`config.mk`:
```
export PLATFORM = ihp-sg13g2
export DESIGN_NAME = shared_bus_arbiter
export DESIGN_NICKNAME = d
export VERILOG_FILES = /design/src/rtl/shared_bus_arbiter.sv
export SDC_FILE = /design/constraint.sdc
export NUM_CORES = 1
export LEC_CHECK = 0
export BUFFER_PORTS_ARGS = -buffer_cell sg13g2_buf_4
export CORE_MARGIN = 18
export CORE_UTILIZATION = 47
export CTS_BUF_LIST = sg13g2_buf_8
export DETAILED_ROUTE_END_ITERATION = 7
export MAX_ROUTING_LAYER = Metal4
export PLACE_DENSITY = 0.93
export SETUP_SLACK_MARGIN = 0.4
export SYNTH_ARGS = -nofsm -noshare
export SYNTH_HDL_FRONTEND = slang
export SYNTH_SLANG_ARGS = --single-unit
```
`constraint.sdc`:
```
create_clock -name clk -period 1.71 [get_ports clk]
set_input_delay 0.342 -clock clk [delete_from_list [all_inputs] [get_ports clk]]
set_output_delay 0.342 -clock clk [all_outputs]
set_load 0.1 [all_outputs]
```
`src/rtl/shared_bus_arbiter.sv`:
```
// Round-robin arbiter that merges NUM_CH valid/ready sources onto one registered bus
// stage, steering each beat to the sink named by its destination field.
module shared_bus_arbiter #(
  parameter  int DATA_W = 8,
  parameter  int NUM_CH = 4,
  localparam int ID_W   = (NUM_CH > 1) ? $clog2(NUM_CH) : 1
) (
  input  logic                     clk,
  input  logic                     rst_n,
  input  logic [NUM_CH-1:0]        src_valid,
  input  logic [NUM_CH*DATA_W-1:0] src_data,
  input  logic [NUM_CH*ID_W-1:0]   src_dest,
  output logic [NUM_CH-1:0]        src_ready,
  output logic [NUM_CH-1:0]        dst_valid,
  output logic [DATA_W-1:0]        dst_data,
  output logic [ID_W-1:0]          dst_src,
  input  logic [NUM_CH-1:0]        dst_ready,
  output logic [NUM_CH-1:0]        bus_grant,
  output logic                     err_drop
);

  localparam int unsigned NCH = NUM_CH;

  typedef enum logic {ST_EMPTY, ST_FULL} stage_t;

  stage_t              state_q, state_d;
  logic [DATA_W-1:0]   data_q;
  logic [ID_W-1:0]     dest_q;
  logic [ID_W-1:0]     src_q;
  logic [ID_W-1:0]     ptr_q;
  logic [NUM_CH-1:0]   grant_q;
  logic                err_q;

  logic [2*NUM_CH-1:0] req_rot;
  logic                found;
  logic [ID_W-1:0]     win;
  logic [ID_W-1:0]     win_next;
  int unsigned         sum;
  logic                pop;
  logic                load;
  logic                accept;
  logic [DATA_W-1:0]   sel_data;
  logic [ID_W-1:0]     sel_dest;
  logic                dest_ok;

  always_comb begin
    dst_valid = '0;
    for (int unsigned d = 0; d < NCH; d++) begin
      if (state_q == ST_FULL && dest_q == ID_W'(d)) dst_valid[d] = 1'b1;
    end
  end

  // Pop is taken from the addressed sink only, so load frees the stage in the same cycle.
  assign pop  = |(dst_valid & dst_ready);
  assign load = (state_q == ST_EMPTY) | pop;

  always_comb begin
    req_rot = {src_valid, src_valid} >> ptr_q;
    found   = 1'b0;
    win     = '0;
    sum     = 0;
    for (int unsigned k = 0; k < NCH; k++) begin
      if (!found && req_rot[k]) begin
        found = 1'b1;
        sum   = 32'(ptr_q) + k;
        if (sum >= NCH) sum = sum - NCH;
        win   = ID_W'(sum);
      end
    end
  end

  assign accept   = load & found;
  assign win_next = (win == ID_W'(NCH - 1)) ? '0 : win + ID_W'(1);

  always_comb begin
    src_ready = '0;
    sel_data  = '0;
    sel_dest  = '0;
    for (int unsigned i = 0; i < NCH; i++) begin
      if (win == ID_W'(i)) begin
        src_ready[i] = accept;
        sel_data     = src_data[i*DATA_W +: DATA_W];
        sel_dest     = src_dest[i*ID_W +: ID_W];
      end
    end
  end

  assign dest_ok = (32'(sel_dest) < NCH);

  always_comb begin
    state_d = state_q;
    if (accept) begin
      state_d = dest_ok ? ST_FULL : ST_EMPTY;
    end else if (pop) begin
      state_d = ST_EMPTY;
    end
  end

  // A beat with an out-of-range destination is consumed but never enters the stage.
  always_ff @(posedge clk or negedge rst_n) begin
    if (!rst_n) begin
      state_q <= ST_EMPTY;
      data_q  <= '0;
      dest_q  <= '0;
      src_q   <= '0;
      ptr_q   <= '0;
      grant_q <= '0;
      err_q   <= 1'b0;
    end else begin
      state_q <= state_d;
      err_q   <= accept & ~dest_ok;
      if (accept) begin
        grant_q <= src_ready;
        ptr_q   <= win_next;
        if (dest_ok) begin
          data_q <= sel_data;
          dest_q <= sel_dest;
          src_q  <= win;
        end
      end
    end
  end

  assign dst_data  = data_q;
  assign dst_src   = src_q;
  assign bus_grant = grant_q;
  assign err_drop  = err_q;

endmodule
```
==> impl_metrics.csv, run 1 <==
group,metric,value,unit
outcome,status,"completed",
synth,ys_seq_area_share,44.3,%
sta,drv_fanout,0,
sta,setup_violations,0,
global_routing,grt_max_degree,9,
route,dr.pass1.iters,4,
synth,synth_seq_cells,19,
route,via_per_inst,6.59,
synth,syn_inst,101,
synth,syn-num-nets,151,
floorplan,die_area,0.0106,sq mm
sta,rsz0062_at_grt,"true",
floorplan,rows,17,
layout,fin_util,90.0,%
synth,syn_avg_cell_area,20.8,sq um
global_routing,grt_pass1_vias,1260,
job,maxCapViolations,0,
layout,final_net_count,268,
worst_setup_path,r2r_start,"ptr_q[1]",
layout,fillers,99,
sta,slew_viol_final,0,
sta,timing.final.crit_period,1.63,ns
worst_hold_path,hold_start,"dst_src[1]",
layout,syn_to_final_growth,82.5,%
placed_design,post_dp_cell_area,0.00312,sq mm
route,vias,1430,
global_routing,antenna_found_initial,0,
layout,insertedDiodeCount,0,
sta,worst_slew_margin_rel,89.3,%
clock_tree,clk_path_buf_depth,2,
route,drt-initial-drc-count,197,
worst_setup_path,crit_start,"src_valid[3]",
synth,synth_warnings,1,
worst_hold_path,hp-class,"reg -> reg",
sta,hold_viol_final,0,
floorplan,ios,73,
worst_setup_path,crit_path_end_kind,"output pin",
synth,synth_cell_types,24,
clock_tree,clkSinkCount,19,
synth,syn_area,0.00210,sq mm
placed_design,gp_congestion,0.770,
global_routing,grt_pass1_wl,9.89,mm
layout,seq_area,936,sq um
worst_setup_path,arrival,1.29,ns
floorplan,die_w,103,um
floorplan,core-area,0.00426,sq mm
route,drt_wl_total,8.20,mm
pwr,power_density,970,mW/mm^2
worst_setup_path,slowest_stage,"a221oi_1",
layout,design_area,0.00383,sq mm
floorplan,start_util,49.3,%
sta,post-route-period-util,95.5,%
worst_setup_path,crit_type,"in -> out",
worst_setup_path,slowest_delay,0.15,ns
global_routing,grt_use_total,12.6,%
worst_setup_path,crit_required,1.37,ns
layout,multiInputGateArea,0.00105,sq mm
worst_setup_path,crit_fanout,4,
clock_tree,clk_latency,0.14,ns
placed_design,place_hpwl,4.61,mm
route,drcViolationCount,0,
floorplan,taps,0,
sta,final.setup.tns,0,ns
global_routing,grt-ovfl-total,0,
clock_tree,cts-root-buf,"buf_8",
floorplan,die_y,103,um
placed_design,numPortBuffers,71,
clock_tree,cts_buffers,5,
route,wl_per_cell,37.8,um
worst_setup_path,path_cells,"buf_16 > nand3b_1 > o21ai_1 > a221oi_1 > buf_4 > buf_8 > buf_16 > nor3_2 > buf_8",
sta,max_freq,612,MHz
worst_setup_path,crit_path_start_kind,"primary input",
clock_tree,clk_pin_slew_worst_paths,0.03,ns
layout,mostFrequentLayoutCell,"buf_4",
pwr,p_leak,82.2,nW
route,detail-route-antenna-nets,0,
synth,synth_top_area_cell,"dfrbpq_1",
clock_tree,cts_tree,"done",
sta,tightestPinTransition,0.269,ns
clock_tree,htreeDepth,2,
synth,netlist.area_leader.share,44.3,%
pwr,vdd_drop_max,5.20,mV
sta,clock_skew,0.000587,ns
layout,drive_gt1_share,49.8,%
synth,synth_area_leaders,"dfrbpq_1 (44%), mux4_1 (16%), mux2_1 (10%)",
layout,final_cell_mix,"buf_4 (67), buf_1 (26), dfrbpq_1 (16), buf_8 (16), mux2_1 (12)",
area by class of cell:
cell class	count	area share, %
Multi-Input combinational cell	69	27.5
Timing Repair Buffer	117	43.9
Clock inverter	1	0.142
Clock buffer	5	3.08
Sequential cell	19	24.4
Inverter	5	0.710
Tie cell	1	0.189
cell families after synthesis:
kind of cell | share of synthesized area (%)
AO/OA/AOI/OAI | 10.0
multiplexers | 26.7
buffers and inverters | 6.31
XOR/XNOR | 0.691
other | 0.346
AND/OR/NAND/NOR | 11.6
flip-flops | 44.3
path summary, 6_finish.rpt:
check	slack [ns]	cells after the start	to
max reg2reg	0.16	12	bus_grant[3]
min	0.32	1	dst_src[1]
max	0.08	9	src_ready[1]
min in group asynchronous	0.40	1	dst_data[0]
max in group asynchronous	0.98	2	dest_q[0]
min reg2reg	0.32	1	dst_src[1]
where the power goes:
part	internal (W)	total [W]	switching [W]
registers	0.000892	0.00101	0.000114
clock network	0.000217	0.000348	0.000131
logic	0.00100	0.00236	0.00136
total	0.00211	0.00372	0.00160
cells in the mapped netlist:
master / count
dfrbpq_1: 19
mux2_1: 12
nor2_1: 11
o21ai_1: 11
mux4_1: 9
a21o_1: 5
inv_1: 5
buf_4: 3
nand2_1: 3
a21oi_1: 2
a221oi_1: 2
and3_1: 2
buf_1: 2
buf_8: 2
nand2b_1: 2
nand3b_1: 2
nor3_1: 2
and2_1: 1
nor2_2: 1
or2_1: 1
or2_2: 1
or4_1: 1
tielo: 1
xnor2_1: 1
critical path, delay by kind of cell:
family                 cells  cell delay, ns
AND/OR/NAND/NOR            2            0.25
buffers and inverters      5            0.49
AO/OA/AOI/OAI              2            0.22
through the flow:
| step | std cells | power, W | hold slack, ns | setup WS [ns] |
|---|---|---|---|---|
| after CTS | 204 | 0.00339 | 0.290 | 0.191 |
| after floorplan | 101 | 0.00239 | 0.307 | 0.0651 |
| after global routing | 217 | 0.00383 | 0.333 | 0.0139 |
| after global placement | 175 | 0.00279 | 0.279 | 0.132 |
| final | 217 | 0.00372 | 0.319 | 0.0769 |
| after detailed placement | 175 | 0.00283 | 0.281 | 0.102 |
repair_timing:
action | in CTS | in global routing
pin swaps | 5 | 8
hold buffers | 0 | 0
resized for setup | 23 | 21
endpoints found under the setup margin | 13 | 21
setup buffers | 23 | 13
hold endpoints to repair | 0 | 0
per-layer routing:
| metal | global-route usage, % | wire length (um) |
|---|---|---|
| Metal5 | - | 0 |
| Metal4 | 0.695 | 771 |
| Metal3 | 13.1 | 3190 |
| Metal2 | 23.7 | 4230 |
sequential cells by signal (all words and copies together) (netlist names):
signal and count:
dst_data 8, dest_q 2, state_q 1, bus_grant 4, ptr_q 2, dst_src 2
Power figures use the tool's default switching activity.
==> run 2: changes to the inputs <==
==> constraint.sdc (replaced) <==
create_clock -name clk -period 1.71 [get_ports clk]
set_input_delay 0.0855 -clock clk [delete_from_list [all_inputs] [get_ports clk]]
set_output_delay 0.0855 -clock clk [all_outputs]
set_load 0.1 [all_outputs]
==> impl_metrics.csv, run 2 (same netlist as run 1, synthesis figures left out) <==
group,metric,value,unit
global_routing,grt_pass1_vias,1165,
clock_tree,clk_path_buf_depth,2,
worst_setup_path,slowest_delay,0.26,ns
clock_tree,cts-root-buf,"buf_8",
floorplan,die_area,0.0106,sq mm
worst_setup_path,r2r_start,"ptr_q[0]",
route,wl_per_cell,35.5,um
sta,slew_viol_final,0,
worst_setup_path,crit_path_start_kind,"register",
route,wl_metal3,2.94,mm
worst_setup_path,crit_path_end_kind,"output pin",
global_routing,grt_pass1_wl,9.20,mm
job,maxCapViolations,0,
sta,max_freq,706,MHz
placed_design,gp_congestion,0.749,
route,via_per_inst,6.18,
route,drcViolationCount,0,
worst_setup_path,crit_type,"reg -> out",
sta,tightestPinTransition,0.249,ns
sta,rsz0062_at_grt,"true",
sta,final.setup.tns,0,ns
pwr,p_total,0.00352,W
pwr,p_leak,90.0,nW
worst_setup_path,crit_start,"ptr_q[0]",
sta,clock_skew,0.00450,ns
route,dr.pass1.iters,4,
route,highest_layer,"Metal4",
worst_setup_path,timing.rr.end,"dst_data[0]",
worst_setup_path,cpLargestDelayFamily,"buffers and inverters",
sta,post-route-period-util,82.8,%
worst_setup_path,r2r_cells,7,
worst_setup_path,path_cells,"nand3b_1 > o21ai_1 > a221oi_1 > buf_4 > buf_8 > and3_2 > buf_16",
route,wl_metal2,3.91,mm
worst_setup_path,crit_fanout,5,
sta,fin_ws,0.294,ns
global_routing,antenna_found_initial,0,
clock_tree,cts_buffers,5,
clock_tree,htreeDepth,2,
outcome,status,"completed",
route,drt_wl_total,7.24,mm
sta,worst_slew_margin_rel,90.1,%
sta,hold_viol_final,0,
worst_setup_path,r2r_slack,0.32,ns
floorplan,die_w,103,um
worst_setup_path,crit_required,1.62,ns
route,detail-route-antenna-nets,0,
clock_tree,cts_tree,"done",
worst_setup_path,crit_buf_inv,3,
layout,largest_reg_flops,8,
sta,drv_fanout,0,
layout,syn_to_final_growth,71.7,%
clock_tree,clk_pin_slew_worst_paths,0.03,ns
floorplan,start_util,49.3,%
worst_setup_path,slowest_stage,"a221oi_1",
layout,drive_gt1_share,48.0,%
route,drt-initial-drc-count,145,
worst_setup_path,arrival,1.33,ns
sta,timing.final.crit_period,1.42,ns
layout,mostFrequentLayoutCell,"buf_4",
placed_design,place_hpwl,4.89,mm
floorplan,core-area,0.00426,sq mm
floorplan,ios,73,
pwr,power_density,975,mW/mm^2
global_routing,grt_max_degree,9,
floorplan,die_y,103,um
placed_design,numPortBuffers,71,
floorplan,rows,17,
pwr,vdd_drop_max,13.5,mV
route,vias,1260,
placed_design,dp_cells,176,
layout,final_net_count,253,
layout,insertedDiodeCount,0,
clock_tree,clk_latency,0.14,ns
layout,final_cells,204,
layout,final_cell_mix,"buf_4 (69), buf_1 (19), dfrbpq_1 (17)",
global_routing,grt-ovfl-total,0,
placed_design,place_ws,0.362,ns
global_routing,grt_use_total,11.7,%
route,wl_metal4,389,um
floorplan,taps,0,
worst_hold_path,hp-class,"in -> async",
sta,setup_violations,0,
clock_tree,clkSinkCount,19,
[run 2: cell count changes in the layout (fill, tap and decap cells not counted), moves of 2 or more]
cell / change
buf_16: -3
inv_1: +2
buf_4: +2
buf_2: -6
buf_1: -7
[run 2: worst max path at each step]
| stage | slack (ns) | depth (start not counted) | end |
|---|---|---|---|
| floorplan | 0.16 | 6 | bus_grant[0] |
| global placement | 0.42 | 6 | dst_data[5] |
| detailed placement | 0.36 | 6 | dst_data[6] |
| CTS | 0.40 | 5 | src_ready[3] |
| global route | 0.22 | 7 | src_ready[2] |
| finish | 0.29 | 7 | src_ready[2] |
[run 2: layout make-up]
cell class                      count  area (sq um)
Multi-Input combinational cell     69          1050
Fill cell                         118           651
Timing Repair Buffer              102          1450
Inverter                            5          27.2
Clock buffer                        5           118
Tie cell                            1          7.26
Clock inverter                      3          16.3
Sequential cell                    19           934
[run 2: worst register-to-register path, stage delays in order, from the launching register on]
cell and delay [ns]:
dfrbpq_2 0.20, nand3b_1 0.07, o21ai_1 0.09, a221oi_1 0.26, buf_4 0.21, buf_8 0.10, mux4_1 0.22, mux2_1 0.13
[run 2: timing repair]
item,4_1_cts,5_1_grt
setup buffers,5,15
hold buffers,0,0
pin swaps,3,8
resized for setup,5,24
endpoints found under the setup margin,11,18
cloned,0,0
[run 2: per-layer routing]
| metal | track usage [%] | vias up |
|---|---|---|
| Metal1 | - | 600 |
| Metal2 | 22.6 | 603 |
| Metal3 | 12.2 | 57 |
| Metal4 | 0 | 0 |
| Metal5 | - | - |
[run 2: report_power, final]
group          switching, W  total, W  internal (W)
clock network      0.000137  0.000358      0.000221
registers          0.000101  0.000990      0.000889
logic               0.00129   0.00217      0.000875
total               0.00153   0.00352       0.00199
[run 2: through the flow]
stage	area (sq um)	hold WS [ns]	utilization, %
after global placement	3120	0.278	73.4
after CTS	3330	0.129	78.1
after detailed placement	3120	0.280	73.4
final	3610	0.139	84.7
after floorplan	2120	0.183	-
after global routing	3610	0.130	84.7
==> run 3: changes to the inputs <==
- CORE_UTILIZATION: 47 -> 42
- PLACE_DENSITY: 0.93 -> 0.88
- clock period: 1.71 -> 1.2 ns (I/O delays scaled with it)
==> impl_metrics.csv, run 3 (same netlist as run 1, synthesis figures left out) <==
group,metric,value,unit
outcome,status,"finished with violations",
outcome,failed_checks,"setup timing",
clock_tree,htreeDepth,2,
sta,tightestPinTransition,0.254,ns
placed_design,numPortBuffers,71,
worst_setup_path,crit_start,"ptr_q[1]",
route,via_per_inst,5.88,
worst_setup_path,crit_path_start_kind,"register",
route,dr.pass1.iters,4,
worst_setup_path,crit_fanout,6,
global_routing,grt_max_degree,9,
route,wl_per_cell,31.5,um
clock_tree,clk_path_buf_depth,2,
sta,max_freq,768,MHz
global_routing,grt-ovfl-total,0,
floorplan,start_util,44.0,%
clock_tree,cts_tree,"done",
placed_design,place_hpwl,4.93,mm
sta,setup_violations,14,
placed_design,dp_cells,179,
sta,rsz0062_at_grt,"true",
floorplan,rows,18,
clock_tree,clk_latency,0.14,ns
sta,hold_viol_final,0,
route,vias,1269,
floorplan,die_w,107,um
global_routing,antenna_found_initial,0,
worst_setup_path,r2r_cells,6,
layout,insertedDiodeCount,0,
worst_setup_path,crit_type,"reg -> reg",
pwr,vdd_drop_max,17.3,mV
sta,worst_slew_margin_rel,89.9,%
worst_setup_path,crit_path_end_kind,"register",
sta,timing.final.crit_period,1.30,ns
global_routing,grt_use_total,11.2,%
floorplan,die_y,107,um
worst_setup_path,r2r_start,"ptr_q[1]",
worst_setup_path,arrival,1.32,ns
clock_tree,clkSinkCount,19,
route,drcViolationCount,0,
sta,slew_viol_final,0,
pwr,p_leak,108,nW
worst_setup_path,crit_required,1.22,ns
route,wl_metal2,3.91,mm
layout,mostFrequentLayoutCell,"buf_4",
layout,final_cells,216,
worst_setup_path,r2r_slack,-0.10,ns
sta,fin_ws,-0.101,ns
route,drt-initial-drc-count,118,
pwr,power_density,1370,mW/mm^2
layout,final_cell_mix,"buf_4 (65), buf_1 (23), buf_8 (19)",
route,wl_metal3,2.50,mm
route,drt_wl_total,6.81,mm
global_routing,grt_pass1_vias,1277,
layout,syn_to_final_growth,86.8,%
layout,largest_reg_flops,8,
floorplan,die_area,0.0114,sq mm
sta,clock_skew,0.00382,ns
floorplan,taps,0,
worst_setup_path,timing.rr.end,"dst_data[7]",
worst_hold_path,hp-class,"in -> async",
layout,drive_gt1_share,54.2,%
route,detail-route-antenna-nets,0,
layout,final_net_count,265,
clock_tree,clk_pin_slew_worst_paths,0.03,ns
sta,post-route-period-util,108,%
placed_design,place_ws,0.00493,ns
floorplan,ios,73,
sta,drv_fanout,0,
job,maxCapViolations,0,
clock_tree,cts-root-buf,"buf_8",
clock_tree,cts_buffers,5,
route,wl_metal4,399,um
placed_design,gp_congestion,0.749,
global_routing,grt_pass1_wl,9.34,mm
floorplan,core-area,0.00477,sq mm
==> run 3: cell types whose count changed in the layout (fill, tap and decap cells not counted), sizes merged <==
cell	previous run	this run
buf	107	119
==> run 3: worst max-delay path by stage <==
stage | to | slack (ns)
final | dst_data[7] | -0.10
after global routing | src_ready[2] | -0.16
after CTS | src_ready[3] | -0.02
after detailed placement | dst_src[0] | 0.005
after global placement | src_ready[2] | 0.05
after floorplan | bus_grant[0] | -0.35
==> run 3: cell type report <==
type / instances / area (sq um)
Fill cell: 147 / 847
Inverter: 5 / 29.0
Multi-Input combinational cell: 69 / 1080
Clock inverter: 3 / 16.3
Tie cell: 1 / 7.26
Clock buffer: 5 / 118
Sequential cell: 19 / 938
Timing Repair Buffer: 114 / 1730
==> run 3: through the flow <==
stage | hold slack [ns] | utilization [%] | cell area, sq um | total power, W | TNS [ns]
after floorplan | 0.157 | - | 2160 | 0.00348 | -0.870
after detailed placement | 0.252 | 67.5 | 3220 | 0.00416 | 0
after CTS | 0.105 | 78.8 | 3760 | 0.00512 | -0.0750
after global routing | 0.105 | 82.2 | 3920 | 0.00558 | -1.90
final | 0.111 | 82.2 | 3920 | 0.00538 | -0.684
after global placement | 0.253 | 67.5 | 3220 | 0.00409 | 0
==> run 3: routing by layer <==
metal | track usage, % | vias to the layer above | part of all wire, %
Metal3 | 10.5 | 54 | 37
Metal2 | 23.1 | 594 | 57
Metal5 | - | - | 0
Metal1 | - | 621 | -
Metal4 | 0.303 | 0 | 5.9
==> run 3: what timing repair did <==
item                                    CTS  global route
endpoints found under the setup margin   24            26
setup buffers                            25             4
resized for setup                        24            16
pin swaps                                11             8
hold buffers                              0             0
==> run 3: report_power, final <==
part	internal (W)	switching [W]	total, W
combinational	0.00158	0.00188	0.00346
clock	0.000315	0.000188	0.000503
sequential	0.00127	0.000137	0.00141
total	0.00317	0.00221	0.00538
==> run 3: critical path: stages, from the launching register on <==
cell,delay (ns)
dfrbpq_2,0.22
mux2_1,0.18
o21ai_1,0.19
or2_2,0.15
buf_4,0.11
mux4_1,0.22
mux2_1,0.12
